### src/rtl/axis_if.sv
// AXI-Stream handshake bundle (tdata/tvalid/tready) shared by the SPI link blocks.
// The master modport drives data, the slave modport drives tready.
interface axis_if #(
   parameter int unsigned DATA_WIDTH = 8
);
   logic [DATA_WIDTH-1:0] tdata;
   logic                  tvalid;
   logic                  tready;

   modport master (output tdata, output tvalid, input tready);
   modport slave  (input tdata, input tvalid, output tready);
endinterface

### src/rtl/axis_spi_master.sv
// AXI-Stream to SPI master: each s_axis word becomes one CS-framed SPI transfer and the
// word shifted in on MISO is returned on m_axis. SCLK is a divided, registered signal.
module axis_spi_master #(
   parameter int unsigned SPI_MODE   = 1,
   parameter int unsigned DATA_WIDTH = 8,
   parameter int unsigned CLK_DIV    = 4
) (
   input  logic   clk_i,
   input  logic   arstn_i,
   output logic   spi_clk_o,
   output logic   spi_cs_o,
   output logic   spi_mosi_o,
   input  logic   spi_miso_i,
   axis_if.slave  s_axis,
   axis_if.master m_axis
);

   localparam bit          CPOL     = SPI_MODE[1];
   localparam bit          CPHA     = SPI_MODE[0];
   localparam int unsigned NumEdges = 2 * DATA_WIDTH;
   localparam int unsigned TimerW   = $clog2(CLK_DIV + 1);
   localparam int unsigned EdgeW    = $clog2(NumEdges + 1);

   localparam logic [TimerW-1:0] TimerLast = TimerW'(CLK_DIV - 1);
   localparam logic [EdgeW-1:0]  EdgeLast  = EdgeW'(NumEdges - 1);

   localparam logic [2:0] StIdle  = 3'd0;
   localparam logic [2:0] StSetup = 3'd1;
   localparam logic [2:0] StXfer  = 3'd2;
   localparam logic [2:0] StHold  = 3'd3;
   localparam logic [2:0] StGap   = 3'd4;

   logic [2:0]            state_q, state_d;
   logic [TimerW-1:0]     timer_q, timer_d;
   logic [EdgeW-1:0]      edge_cnt_q, edge_cnt_d;
   logic [DATA_WIDTH-1:0] tx_shift_q, tx_shift_d;
   logic [DATA_WIDTH-1:0] rx_shift_q, rx_shift_d;
   logic [DATA_WIDTH-1:0] rx_data_q, rx_data_d;
   logic                  rx_valid_q, rx_valid_d;
   logic                  tready_q, tready_d;
   logic                  sclk_q, sclk_d;
   logic                  cs_q, cs_d;
   logic                  mosi_q, mosi_d;

   logic             timer_wrap;
   logic             last_edge;
   logic             leading;
   logic [EdgeW-1:0] edge_next;

   assign timer_wrap = (timer_q == TimerLast);
   assign last_edge  = (edge_cnt_q == EdgeLast);
   assign edge_next  = edge_cnt_q + EdgeW'(1);
   // Edges are numbered from 1, so odd numbers are leading edges.
   assign leading    = edge_next[0];

   always_comb begin
      state_d    = state_q;
      timer_d    = timer_q;
      edge_cnt_d = edge_cnt_q;
      tx_shift_d = tx_shift_q;
      rx_shift_d = rx_shift_q;
      rx_data_d  = rx_data_q;
      rx_valid_d = rx_valid_q;
      sclk_d     = sclk_q;
      cs_d       = cs_q;
      mosi_d     = mosi_q;

      if (rx_valid_q && m_axis.tready) begin
         rx_valid_d = 1'b0;
      end

      if (state_q != StIdle) begin
         timer_d = timer_wrap ? '0 : timer_q + TimerW'(1);
      end

      case (state_q)
         StIdle: begin
            if (s_axis.tvalid && tready_q) begin
               tx_shift_d = s_axis.tdata;
               mosi_d     = s_axis.tdata[DATA_WIDTH-1];
               cs_d       = 1'b0;
               timer_d    = '0;
               state_d    = StSetup;
            end
         end

         StSetup: begin
            if (timer_wrap) begin
               state_d = StXfer;
            end
         end

         StXfer: begin
            if (timer_wrap) begin
               sclk_d     = ~sclk_q;
               edge_cnt_d = edge_next;
               if (leading != CPHA) begin
                  rx_shift_d = {rx_shift_q[DATA_WIDTH-2:0], spi_miso_i};
               end else if (CPHA && (edge_cnt_q == '0)) begin
                  mosi_d = tx_shift_q[DATA_WIDTH-1];
               end else if (CPHA || !last_edge) begin
                  // CPHA=0 has no bit left to present after the final trailing edge.
                  tx_shift_d = {tx_shift_q[DATA_WIDTH-2:0], 1'b0};
                  mosi_d     = tx_shift_q[DATA_WIDTH-2];
               end
               if (last_edge) begin
                  edge_cnt_d = '0;
                  state_d    = StHold;
               end
            end
         end

         StHold: begin
            if (timer_wrap) begin
               cs_d       = 1'b1;
               mosi_d     = 1'b0;
               rx_data_d  = rx_shift_q;
               rx_valid_d = 1'b1;
               state_d    = StGap;
            end
         end

         StGap: begin
            if (timer_wrap) begin
               state_d = StIdle;
            end
         end

         default: begin
            state_d = StIdle;
         end
      endcase

      // Registered so that tready is low while in reset and drops on the accepting clk.
      tready_d = (state_d == StIdle) && !rx_valid_d;
   end

   always_ff @(posedge clk_i or negedge arstn_i) begin
      if (!arstn_i) begin
         state_q    <= StIdle;
         timer_q    <= '0;
         edge_cnt_q <= '0;
         tx_shift_q <= '0;
         rx_shift_q <= '0;
         rx_data_q  <= '0;
         rx_valid_q <= 1'b0;
         tready_q   <= 1'b0;
         sclk_q     <= CPOL;
         cs_q       <= 1'b1;
         mosi_q     <= 1'b0;
      end else begin
         state_q    <= state_d;
         timer_q    <= timer_d;
         edge_cnt_q <= edge_cnt_d;
         tx_shift_q <= tx_shift_d;
         rx_shift_q <= rx_shift_d;
         rx_data_q  <= rx_data_d;
         rx_valid_q <= rx_valid_d;
         tready_q   <= tready_d;
         sclk_q     <= sclk_d;
         cs_q       <= cs_d;
         mosi_q     <= mosi_d;
      end
   end

   assign spi_clk_o     = sclk_q;
   assign spi_cs_o      = cs_q;
   assign spi_mosi_o    = mosi_q;
   assign s_axis.tready = tready_q;
   assign m_axis.tvalid = rx_valid_q;
   assign m_axis.tdata  = rx_data_q;

endmodule

### src/flat_wrapper.sv
// flat-port wrapper written by rule: the top's interface ports become plain ports
module axis_spi_master_flat 
#(
   parameter int unsigned SPI_MODE   = 1,
   parameter int unsigned DATA_WIDTH = 8,
   parameter int unsigned CLK_DIV    = 4
)
  (clk_i, arstn_i, spi_clk_o, spi_cs_o, spi_mosi_o, spi_miso_i, s_axis_tdata, s_axis_tvalid, s_axis_tready, m_axis_tdata, m_axis_tvalid, m_axis_tready);
  axis_if #(.DATA_WIDTH(DATA_WIDTH)) s_axis_i ();
  axis_if #(.DATA_WIDTH(DATA_WIDTH)) m_axis_i ();
  input  logic clk_i;
  input  logic arstn_i;
  output logic spi_clk_o;
  output logic spi_cs_o;
  output logic spi_mosi_o;
  input  logic spi_miso_i;
  input wire logic [$bits(s_axis_i.tdata)-1:0] s_axis_tdata;
  input wire logic [$bits(s_axis_i.tvalid)-1:0] s_axis_tvalid;
  output wire logic [$bits(s_axis_i.tready)-1:0] s_axis_tready;
  output wire logic [$bits(m_axis_i.tdata)-1:0] m_axis_tdata;
  output wire logic [$bits(m_axis_i.tvalid)-1:0] m_axis_tvalid;
  input wire logic [$bits(m_axis_i.tready)-1:0] m_axis_tready;
  assign s_axis_i.tdata = s_axis_tdata;
  assign s_axis_i.tvalid = s_axis_tvalid;
  assign s_axis_tready = s_axis_i.tready;
  assign m_axis_tdata = m_axis_i.tdata;
  assign m_axis_tvalid = m_axis_i.tvalid;
  assign m_axis_i.tready = m_axis_tready;
  axis_spi_master #(.SPI_MODE(SPI_MODE), .DATA_WIDTH(DATA_WIDTH), .CLK_DIV(CLK_DIV)) u_core (.clk_i(clk_i), .arstn_i(arstn_i), .spi_clk_o(spi_clk_o), .spi_cs_o(spi_cs_o), .spi_mosi_o(spi_mosi_o), .spi_miso_i(spi_miso_i), .s_axis(s_axis_i), .m_axis(m_axis_i));
endmodule
### config.mk
export PLATFORM = asap7
export DESIGN_NAME = axis_spi_master_flat
export DESIGN_NICKNAME = d
export VERILOG_FILES = /design/src/rtl/axis_if.sv /design/src/rtl/axis_spi_master.sv /design/src/flat_wrapper.sv
export SDC_FILE = /design/constraint.sdc
export NUM_CORES = 1
export LEC_CHECK = 0
export BUFFER_PORTS_ARGS = -buffer_cell BUFx2_ASAP7_75t_R
export CAP_MARGIN = 10
export CORE_MARGIN = 1
export CORE_UTILIZATION = 30
export CORNER = WC
export DETAILED_ROUTE_END_ITERATION = 10
export HOLD_SLACK_MARGIN = 8.0
export PLACE_DENSITY = 0.47
export SLEW_MARGIN = 15
export SYNTH_ARGS = -nofsm -noshare
export SYNTH_HDL_FRONTEND = slang
export SYNTH_SLANG_ARGS = --single-unit
### constraint.sdc
# times in ps, capacitances in fF
create_clock -name clk_i -period 630 [get_ports clk_i]
set_input_delay 94.5 -clock clk_i [delete_from_list [all_inputs] [get_ports clk_i]]
set_output_delay 94.5 -clock clk_i [all_outputs]
set_load 1 [all_outputs]
## Word level (Yosys, flattened, before mapping)

Cells that the tools add are included.

- Add/subtract/negate cells: 2
- Multiplexer cells: 29
- Bitwise logic cells: 2
- Reductions and logical operators: 17
- Equality and inequality tests: 11

Operators by type and width:

| kind | number |
|---|---|
| 8-bit 2-to-1 mux | 4 |
| 3-bit 2-to-1 mux | 10 |
| 8-bit case mux with 2 select lines | 1 |
| 3-bit case mux with 5 select lines | 1 |
| 1-bit 2-to-1 mux | 10 |
| 5-bit AND reduction | 2 |
| 3-bit by 2-bit == test with 1-bit output, second input constant | 3 |
| 2-bit by 1-bit != test with 1-bit output, second input constant | 4 |
| 3-bit zero test | 2 |
| 3-bit AND reduction | 2 |
| 3-bit nonzero test | 2 |
| 5-bit by 1-bit adder with 5-bit output, second input constant | 1 |
| 5-bit by 4-bit == test with 1-bit output, second input constant | 1 |
| 5-bit zero test | 1 |
| 5-bit 2-to-1 mux | 1 |
| 2-bit AND reduction | 2 |
| 2-bit nonzero test | 2 |
| 3-bit by 1-bit adder with 3-bit output, second input constant | 1 |
| 3-bit by 1-bit == test with 1-bit output, second input constant | 1 |
| 3-bit == test, second input constant | 1 |
| 1-bit logical AND | 3 |
| 1-bit case mux with 3 select lines | 1 |
| 2-bit != test, second input constant | 1 |
| 1-bit inverter | 2 |
| other kinds (2) | 2 |

- Bits of input ports: 13
- Word-level logic and storage cells: 72
- Flip-flop bits (word level): 40

## Depth between registers and ports, before layout

Gate-level depths: netlist (run 1).

- Word-level depth: 6
- Gate-level depth with buffers: 6

## Worst setup path after synthesis (run 1)

Ideal clock, no wire load.

- Path kind: register to register
- Start: register u_core.timer_q[0]
- End: register u_core.edge_cnt_q[1]
- Arrival: 350.1 ps
- Data required time: 595.4 ps
- Period minus slack after synthesis: 384.7 ps
- Stages on the path, launching flop included: 6
- Path slack: 245.3 ps
- Cell sequence: DFFASRHQNx1 NOR2x1 AND5x1 NAND2x1 BUFx2 XOR2x2

- Cells in the longest elaborated chain, start to end: 2

RTL lines:

| item | RTL line | text |
|---|---|---|
| from (decl) | axis_spi_master.sv:34 | `logic [TimerW-1:0] timer_q, timer_d;` |
| from (signal assigned) | axis_spi_master.sv:153 | `timer_q <= timer_d;` |
| 3-bit by 2-bit == test with 1-bit output | axis_spi_master.sv:50 | `assign timer_wrap = (timer_q == TimerLast);` |
| 2-bit AND reduction (no line) | - |  |
| to (signal assigned) | axis_spi_master.sv:154 | `edge_cnt_q <= edge_cnt_d;` |
| to (decl) | axis_spi_master.sv:35 | `logic [EdgeW-1:0] edge_cnt_q, edge_cnt_d;` |

No other way between the ends.
A chain may end at the register's enable or synchronous reset.

## Final worst setup path (run 1)

- Start: register u_core.state_q[1]
- End: register u_core.edge_cnt_q[1]

- Cells in the longest elaborated chain, start to end: 2

RTL lines:

| item | RTL line | text |
|---|---|---|
| from (decl) | axis_spi_master.sv:33 | `logic [2:0] state_q, state_d;` |
| from (signal assigned) | axis_spi_master.sv:140 | `state_q <= StIdle;` |
| from (signal assigned) | axis_spi_master.sv:152 | `state_q <= state_d;` |
| 3-bit by 2-bit == test with 1-bit output | axis_spi_master.sv:76 | `case (state_q)` |
| 2-bit AND reduction (no line) | - |  |

No other way between the ends.

==> impl_metrics.tcl, run 1 <==
set metrics [dict create \
    critical-path-top-delay-family "simple AND/OR/NAND/NOR gates" \
    grt_pass1_vias 1810 \
    clk_latency_ps 82 \
    cts_root_buf "BUFx2" \
    critPathCaptureType "register" \
    max_freq_mhz 1810 \
    worstPathMaxFanout 14 \
    maxSlewViolCount 0 \
    outcome "finished clean" \
    grt_pass1_wl_um 853 \
    clkSinkCount 40 \
    cts_tree "done" \
    diodes 0 \
    r2r_cells 4 \
    r2r_slack_ps 77 \
    start_util 0.3084 \
    die_area_um2 143.1 \
    synth.distinct_cells 28 \
    synthesis.area_um2 29.79 \
    final_nets 272 \
    cp.depth 4 \
    drt_pass1_iterations 4 \
    path_clk_slew_ps 62 \
    slowest_stage "AND5x1" \
    vdd_drop_max_uv 690.4 \
    avgSynthCellArea_um2 0.1497 \
    fp.dieH_um 11.96 \
    endpoint "u_core.edge_cnt_q[1]$_DFFE_PN0P_" \
    ys_seq_elements 40 \
    crit_path_max_incr_delay_ps 139 \
    grt_overflow 0 \
    grt_max_degree 25 \
    cts_buffers 5 \
    io_pins 26 \
    vias_per_cell 5.834 \
    max-cap-violations 0 \
    core_area_um2 96.58 \
    ys_seq_area_frac 0.5091 \
    wl_per_cell_um 1.614 \
    period_share 0.8772 \
    io_buffer_count 25 \
    tightest_slew_ps 238.9 \
    yosys_warnings 1 \
    whs_ps 26.78 \
    cp.arrival_ps 611 \
    r2r_start "u_core.state_q[1]$_DFF_PN0_" \
    r2r-end "u_core.edge_cnt_q[1]$_DFFE_PN0P_" \
    min_period_ps 552.6 \
    cts_hold_buffers 0 \
    routed_wl_um 536 \
    required_ps 688 \
    fill_cells 522 \
    route.detailed.drc 0 \
    drive_gt1_frac 0.2923 \
    crit_chain "INVx1 > AND5x1 > NAND2x1 > XOR2x2" \
    rsz0062_at_grt "no" \
    cp-start-kind "register" \
    die_w_um 11.96 \
    worstSetupPathType "register to register" \
    rows 36 \
    synthCells 199 \
    p_per_area_mw_per_mm2 2004 \
    hold_path_class "primary input to asynchronous set/reset pin" \
    finalSetupViolCount 0 \
    cts_setup_buffers 0 \
    crit_path_start "u_core.state_q[1]$_DFF_PN0_" \
    ctsResizeCount 0 \
    cts.path.max_buffers 2 \
    grt_usage 0.04807 \
    dpl.hpwl_um 376.4 \
    leakage_nw 378.0 \
    htree_levels 2 \
    final_cell_mix "DFFASRHQNx1 (40), TIEHIx1 (40), INVx1 (33)" \
    hold_viol 0 \
    num_vias 1937 \
    antenna_left 0 \
    path_buf_inv 1 \
    final.setup.tns_ps 0 \
    timing.clock.skew_ps 9.163 \
    relSlewSlack 0.2533 \
    syn_to_final_growth_pct 17.38 \
    gpl.final_weighted_congestion 0.5181 \
    drt_iter0_markers 46 \
]
-- per-stage QoR --
stage	std cells	instance area [um2]	util	total power, mW	setup slack, ps
finish	332	34.96	0.3620	0.07008	77.37
global route	332	34.96	0.3620	0.07308	56.37
CTS	332	34.96	0.3620	0.07103	72.11
detailed placement	324	34.38	0.3560	0.04280	80.97
global placement	324	34.38	0.3560	0.04277	85.38
floorplan	238	31.49	-	0.04032	245.3
-- layer usage --
metal  vias up  track usage  wire length [um]
M1         751            -                 -
M2        1095       0.1104               219
M3          69      0.09303               257
M4          22      0.01467                34
M5           0      0.01846                24
M6           0            0                 0
M7           -            0                 0
-- power breakdown --
group | switching (mW) | internal, mW
clock network | 0.0205 | 0.00809
registers | 0.000434 | 0.0365
logic | 0.00301 | 0.00116
total | 0.0239 | 0.0458
-- synth_stat cells --
master	count	share of area
AO21x2	5	0.017
DFFASRHQNx1	40	0.51
TIEHIx1	1	0.0015
AO32x1	1	0.0039
INVx1	33	0.048
AND3x1	12	0.035
XOR2x2	2	0.011
AOI21x1	9	0.035
OAI21x1	3	0.012
OR2x2	2	0.0059
AND2x2	4	0.012
AO211x2	1	0.0078
NOR2x1	1	0.0029
OA211x2	9	0.035
NAND2x1	14	0.041
BUFx2	8	0.020
OAI22x1	2	0.0098
OR4x1	3	0.010
AND4x1	9	0.031
OR3x1	3	0.0088
OA222x2	1	0.0059
AO21x1	11	0.032
BUFx3	1	0.0029
XNOR2x2	5	0.027
OA31x2	1	0.0073
OA21x2	12	0.041
BUFx6f	3	0.015
AND5x1	3	0.012
-- logic make-up (layout without fill, tap and decap cells) --
logic type	count (synthesis)	in the layout	synth area share
AO/OA/AOI/OAI	55	55	0.2075
AND/OR/NAND/NOR	51	51	0.1586
buffers and inverters	45	67	0.08566
flip-flops	40	40	0.5091
XOR/XNOR	7	7	0.03769
other	1	40	0.001468
-- worst min-delay path by stage --
stage / endpoint / depth (start not counted) / from
2_1_floorplan: u_core.spi_cs_o$_DFFE_PN1P_ / 0 / arstn_i
3_3_place_gp: u_core.tx_shift_q[0]$_DFFE_PN0P_ / 1 / u_core.tx_shift_q[0]$_DFFE_PN0P_
3_5_place_dp: u_core.tx_shift_q[0]$_DFFE_PN0P_ / 1 / u_core.tx_shift_q[0]$_DFFE_PN0P_
4_1_cts: u_core.tx_shift_q[0]$_DFFE_PN0P_ / 3 / s_axis_tdata[0]
5_1_grt: u_core.tx_shift_q[0]$_DFFE_PN0P_ / 3 / s_axis_tdata[0]
6_report: u_core.state_q[2]$_DFF_PN0_ / 1 / arstn_i
-- worst register-to-register path, stage delays in order, from the launching register on --
cell and delay (ps):
DFFASRHQNx1 122, INVx1 88, AND5x1 140, NAND2x1 101, XOR2x2 78
-- layout make-up --
class	count	area, um2	area share
Tie cell	40	1.750	0.05004
Sequential cell	40	15.16	0.4337
Clock inverter	3	0.2187	0.006255
Inverter	33	1.443	0.04128
Multi-Input combinational cell	113	12.03	0.3440
Timing Repair Buffer	26	1.895	0.05421
Clock buffer	5	0.3645	0.01043
Tap cell	72	2.100	0.06005
-- registers in the layout (all words and copies together) (netlist names) --
register,flops
u_core.edge_cnt_q,5
u_core.m_axis.tdata,8
u_core.m_axis.tvalid,1
u_core.rx_shift_q,8
u_core.s_axis.tready,1
u_core.spi_clk_o,1
u_core.spi_cs_o,1
u_core.spi_mosi_o,1
u_core.state_q,3
u_core.timer_q,3
u_core.tx_shift_q,8
No activity file was read; power rests on OpenSTA's default activity.
==> run 2, diff against run 1 <==
--- a/config.mk
+++ b/config.mk
@@ -5,14 +5,14 @@
 export SDC_FILE = /design/constraint.sdc
 export NUM_CORES = 1
 export LEC_CHECK = 0
-export BUFFER_PORTS_ARGS = -buffer_cell BUFx2_ASAP7_75t_R
 export CAP_MARGIN = 10
 export CORE_MARGIN = 1
 export CORE_UTILIZATION = 30
 export CORNER = WC
 export DETAILED_ROUTE_END_ITERATION = 10
+export DONT_BUFFER_PORTS = 1
 export HOLD_SLACK_MARGIN = 8.0
-export PLACE_DENSITY = 0.47
+export PLACE_DENSITY = 0.45
 export SLEW_MARGIN = 15
 export SYNTH_ARGS = -nofsm -noshare
 export SYNTH_HDL_FRONTEND = slang
==> run 2 against run 1 <==
Compared with the run above: first-iteration DRC count up 6.5%; fmax up 7.9%; combinational power down 15%; design area down 3.4%; highest routed layer unchanged; largest power group unchanged; total power up 1.6%; worst setup slack better by 41 ps; register-to-register slack better by 41 ps; wire length up 2.2%; critical path depth unchanged; count of clock-buffer cells in the layout unchanged; critical endpoint unchanged; utilization down 1.2 points.
==> impl_metrics.tcl, run 2 (synthesis gave the netlist of run 1 again) <==
set metrics [dict create \
    final.setup.tns_ps 0 \
    whs_ps 26.22 \
    rsz0062_at_grt "no" \
    cts_buffers 5 \
    critPathCaptureType "register" \
    fp.dieH_um 11.96 \
    outcome "finished clean" \
    worstPathMaxFanout 14 \
    switching_share 0.3475 \
    num_vias 1880 \
    cts.path.max_buffers 2 \
    leakage_nw 350.9 \
    fin_total_pwr_uw 71.18 \
    clk_latency_ps 83 \
    cts_tree "done" \
    grt_usage 0.05097 \
    cts_root_buf "BUFx2" \
    drive_gt1_frac 0.2397 \
    final_nets 254 \
    final_cell_mix "DFFASRHQNx1 (40), TIEHIx1 (40), INVx1 (33)" \
    wl_m2_um 250 \
    grt_overflow 0 \
    rows 36 \
    endpoint "u_core.edge_cnt_q[1]$_DFFE_PN0P_" \
    finalSetupViolCount 0 \
    clkSinkCount 40 \
    diodes 0 \
    routed_wl_um 548 \
    start_util 0.3084 \
    drt_iter0_markers 49 \
    vdd_drop_max_uv 619.5 \
    timing.clock.skew_ps 8.781 \
    p_comb_frac 0.053 \
    wl_per_cell_um 1.745 \
    r2r_start "u_core.state_q[1]$_DFF_PN0_" \
    htree_levels 2 \
    dpl.hpwl_um 373.2 \
    p_per_area_mw_per_mm2 2107 \
    grt_max_degree 41 \
    seq_power_share 0.520 \
    cp.arrival_ps 568 \
    min_period_ps 512.0 \
    path_clk_slew_ps 63 \
    antenna_left 0 \
    grt_pass1_vias 1758 \
    required_ps 686 \
    route.detailed.drc 0 \
    hold_viol 0 \
    p_int_uw 46.09 \
    m4WireLength_um 22 \
    wl_m3_um 243 \
    cp-start-kind "register" \
    max-cap-violations 0 \
    highest_layer "M5" \
    gpl.final_weighted_congestion 0.5295 \
    holdPathStages 3 \
    relSlewSlack 0.2500 \
    r2r-end "u_core.edge_cnt_q[1]$_DFFE_PN0P_" \
    hold_path_class "primary input to register" \
    period_share 0.8126 \
    r2r_slack_ps 118 \
    max_freq_mhz 1953 \
    drt_pass1_iterations 2 \
    clkPwrFrac 0.426 \
    power.switching_uw 24.73 \
    syn_to_final_growth_pct 13.41 \
    vias_per_cell 5.987 \
    tightest_slew_ps 240.0 \
    crit_path_start "u_core.state_q[1]$_DFF_PN0_" \
    fill_cells 491 \
    core_area_um2 96.58 \
    die_w_um 11.96 \
    die_area_um2 143.1 \
    maxSlewViolCount 0 \
    grt_pass1_wl_um 886 \
    worstSetupPathType "register to register" \
    io_buffer_count 0 \
    r2r_cells 4 \
    io_pins 26 \
]
[run 2: cell count changes in the layout (fill, tap and decap cells not counted), sizes merged]
| cell | before | now |
|---|---|---|
| BUF | 31 | 13 |
[run 2: cell type report]
| type | instances | area [um2] | area share |
|---|---|---|---|
| flip-flops and latches | 40 | 15.16 | 0.4489 |
| multi-input cells | 113 | 12.03 | 0.3561 |
| well taps | 72 | 2.100 | 0.06215 |
| tie cells | 40 | 1.750 | 0.05179 |
| inverters | 33 | 1.443 | 0.04273 |
| repair buffers | 8 | 0.6561 | 0.01942 |
| clock buffers | 5 | 0.3645 | 0.01079 |
| clock inverters | 3 | 0.2770 | 0.008200 |
[run 2: worst max-delay path: stages (launching register included)]
cell and delay, ps:
DFFASRHQNx1 122, INVx1 91, AND5x1 113, NAND2x1 82, XOR2x2 74
[run 2: worst min-delay path by stage]
stage                    start                          endpoint  slack (ps)
4_1_cts        s_axis_tdata[0]  u_core.tx_shift_q[0]$_DFFE_PN0P_          20
3_3_place_gp           arstn_i       u_core.spi_cs_o$_DFFE_PN1P_          63
5_1_grt        s_axis_tdata[0]  u_core.tx_shift_q[0]$_DFFE_PN0P_          20
6_report       s_axis_tdata[0]  u_core.tx_shift_q[0]$_DFFE_PN0P_          26
3_5_place_dp           arstn_i       u_core.spi_cs_o$_DFFE_PN1P_          62
2_1_floorplan          arstn_i       u_core.spi_cs_o$_DFFE_PN1P_          52
[run 2: per-stage QoR]
step | instances | util | setup slack (ps) | instance area [um2]
3_5_place_dp | 301 | 0.3386 | 127.5 | 32.70
2_1_floorplan | 238 | - | 245.3 | 31.49
6_report | 314 | 0.3498 | 118.0 | 33.78
5_1_grt | 314 | 0.3498 | 94.91 | 33.78
3_3_place_gp | 301 | 0.3386 | 135.5 | 32.70
4_1_cts | 314 | 0.3498 | 113.5 | 33.78
[run 2: what timing repair did]
action                    CTS  global route
setup buffers               0             0
hold endpoints to repair   43             0
hold buffers                5             0
[run 2: per-layer routing]
layer | vias up | GRT usage
M7 | - | 0
M6 | 0 | 0
M5 | 0 | 0.02055
M4 | 30 | 0.01639
M3 | 44 | 0.09017
M2 | 1091 | 0.1254
M1 | 715 | -
[run 2: power by group through the flow]
stage          Clock [mW]  Sequential (mW)  Combinational, mW
6_report           0.0303           0.0370            0.00380
5_1_grt            0.0337           0.0371            0.00419
4_1_cts            0.0320           0.0371            0.00382
3_5_place_dp            0           0.0383            0.00208
3_3_place_gp            0           0.0383            0.00208
2_1_floorplan           0           0.0382            0.00208
==> run 3, diff against run 2 <==
==> constraint.sdc (replaced) <==
# times in ps, capacitances in fF
create_clock -name clk_i -period 510 [get_ports clk_i]
set_input_delay 76.5 -clock clk_i [delete_from_list [all_inputs] [get_ports clk_i]]
set_output_delay 76.5 -clock clk_i [all_outputs]
set_load 1 [all_outputs]
==> run 3 against run 2 <==
Compared with the run above: sequential power increased by 24%; first-iteration DRC count decreased by 20%; clock skew decreased by 0.96 ps; total power increased by 27%; critical path type unchanged; largest cell class unchanged.
==> impl_metrics.tcl, run 3 (synthesis gave the netlist of run 1 again) <==
set metrics [dict create \
    crit_path_max_incr_delay_ps 121 \
    cts_root_buf "BUFx2" \
    slowest_stage "DFFASRHQNx1" \
    crit_chain "INVx1 > AND5x1 > BUFx2 > AND4x1 > XNOR2x2" \
    die_w_um 11.96 \
    place_ws_ps 74.40 \
    final_cell_mix "DFFASRHQNx1 (40), TIEHIx1 (40), INVx1 (33)" \
    path_clk_slew_ps 60 \
    antenna_left 0 \
    path_buf_inv 2 \
    cts_hold_buffers 5 \
    clkSinkCount 40 \
    maxSlewViolCount 0 \
    grt_overflow 0 \
    worstSetupPathType "register to register" \
    cts_tree "done" \
    io_pins 26 \
    vdd_drop_max_uv 769.3 \
    cts.path.max_buffers 2 \
    die_area_um2 143.1 \
    drt_iter0_markers 39 \
    clk_latency_ps 81 \
    syn_to_final_growth_pct 14.93 \
    grt_pass1_vias 1754 \
    p_per_area_mw_per_mm2 2634 \
    start_util 0.3084 \
    cts_buffers 5 \
    rows 36 \
    num_vias 1956 \
    outcome "finished clean" \
    drive_gt1_frac 0.2551 \
    route.detailed.drc 0 \
    max-cap-violations 0 \
    io_buffer_count 0 \
    min_period_ps 442.5 \
    vias_per_cell 6.132 \
    grt_max_degree 41 \
    gpl.final_weighted_congestion 0.5303 \
    final-seq-area_um2 15.16 \
    whs_ps 15.86 \
    leakage_nw 362.0 \
    worstPathMaxFanout 12 \
    fill_cells 501 \
    cts_setup_buffers 0 \
    m4WireLength_um 35 \
    relSlewSlack 0.4898 \
    wl_m2_um 244 \
    diodes 0 \
    grt_usage 0.05051 \
    rsz0062_at_grt "no" \
    hold_viol 0 \
    critPathCaptureType "register" \
    tightest_slew_ps 163.3 \
    critical-path-top-delay-family "simple AND/OR/NAND/NOR gates" \
    highest_layer "M5" \
    htree_levels 2 \
    cp.arrival_ps 499 \
    worst_slack_ps 67.48 \
    fp.dieH_um 11.96 \
    final.setup.tns_ps 0 \
    drt_pass1_iterations 3 \
    core_area_um2 96.58 \
    required_ps 566 \
    wl_m3_um 249 \
    cp-start-kind "register" \
    finalSetupViolCount 0 \
    multiInputGateArea_um2 12.03 \
    dpl.hpwl_um 381.1 \
    period_share 0.8677 \
    wl_per_cell_um 1.755 \
    max_freq_mhz 2260 \
    grt_pass1_wl_um 884 \
    final_nets 260 \
    hold_path_class "primary input to asynchronous set/reset pin" \
    routed_wl_um 560 \
    timing.clock.skew_ps 7.823 \
]
-- run 3: cell count changes in the layout (fill, tap and decap cells not counted), sizes merged --
cell | before | now
BUF | 13 | 20
INV | 36 | 34
-- run 3: worst register-to-register path, delay by kind of cell (launching register included) --
family,cells,stage delay [ps]
and+or+nand+nor,2,142
buffers and inverters,2,115
xor gates and xnor gates,1,40
DFF,1,121
-- run 3: power breakdown --
group	leakage, nW	internal (mW)	switching [mW]
Sequential	83.2	0.0451	0.000523
Clock	10.4	0.0152	0.0245
Combinational	268	0.00102	0.00345
-- run 3: path summary, 6_finish.rpt --
kind / slack [ps] / cells after the start / end / startpoint
worst min register to register: 82 / 1 / u_core.tx_shift_q[0]$_DFFE_PN0P_ / u_core.tx_shift_q[0]$_DFFE_PN0P_
worst max-delay path: 67 / 5 / u_core.edge_cnt_q[3]$_DFFE_PN0P_ / u_core.state_q[1]$_DFF_PN0_
worst max register to register: 67 / 5 / u_core.edge_cnt_q[3]$_DFFE_PN0P_ / u_core.state_q[1]$_DFF_PN0_
min in group clk_i: 18 / 2 / u_core.rx_shift_q[0]$_DFFE_PN0P_ / spi_miso_i
max in group asynchronous: 428 / 2 / u_core.spi_cs_o$_DFFE_PN1P_ / arstn_i
worst min-delay path: 16 / 2 / u_core.rx_shift_q[2]$_DFFE_PN0P_ / arstn_i
-- run 3: area by class of cell --
| class | instances | area share |
|---|---|---|
| clock buffers | 6 | 0.01661 |
| clock inverters | 1 | 0.002555 |
| inverters | 33 | 0.04216 |
| multi-input cells | 113 | 0.3514 |
| flip-flops and latches | 40 | 0.4429 |
| well taps | 72 | 0.06133 |
| tie cells | 40 | 0.05111 |
| repair buffers | 14 | 0.03194 |
-- run 3: metrics by stage --
step	util	total power [mW]	area, um2	instances
2_1_floorplan	-	0.04972	31.49	238
3_3_place_gp	0.3424	0.04980	33.07	306
3_5_place_dp	0.3424	0.04980	33.07	306
4_1_cts	0.3537	0.09125	34.16	318
5_1_grt	0.3545	0.09431	34.23	319
6_report	0.3545	0.09018	34.23	319
-- run 3: routing by layer --
layer	vias up	GRT usage
M4	28	0.01496
M2	1126	0.1262
M6	0	0
M3	76	0.08708
M5	0	0.02263
M1	726	-
M7	-	0
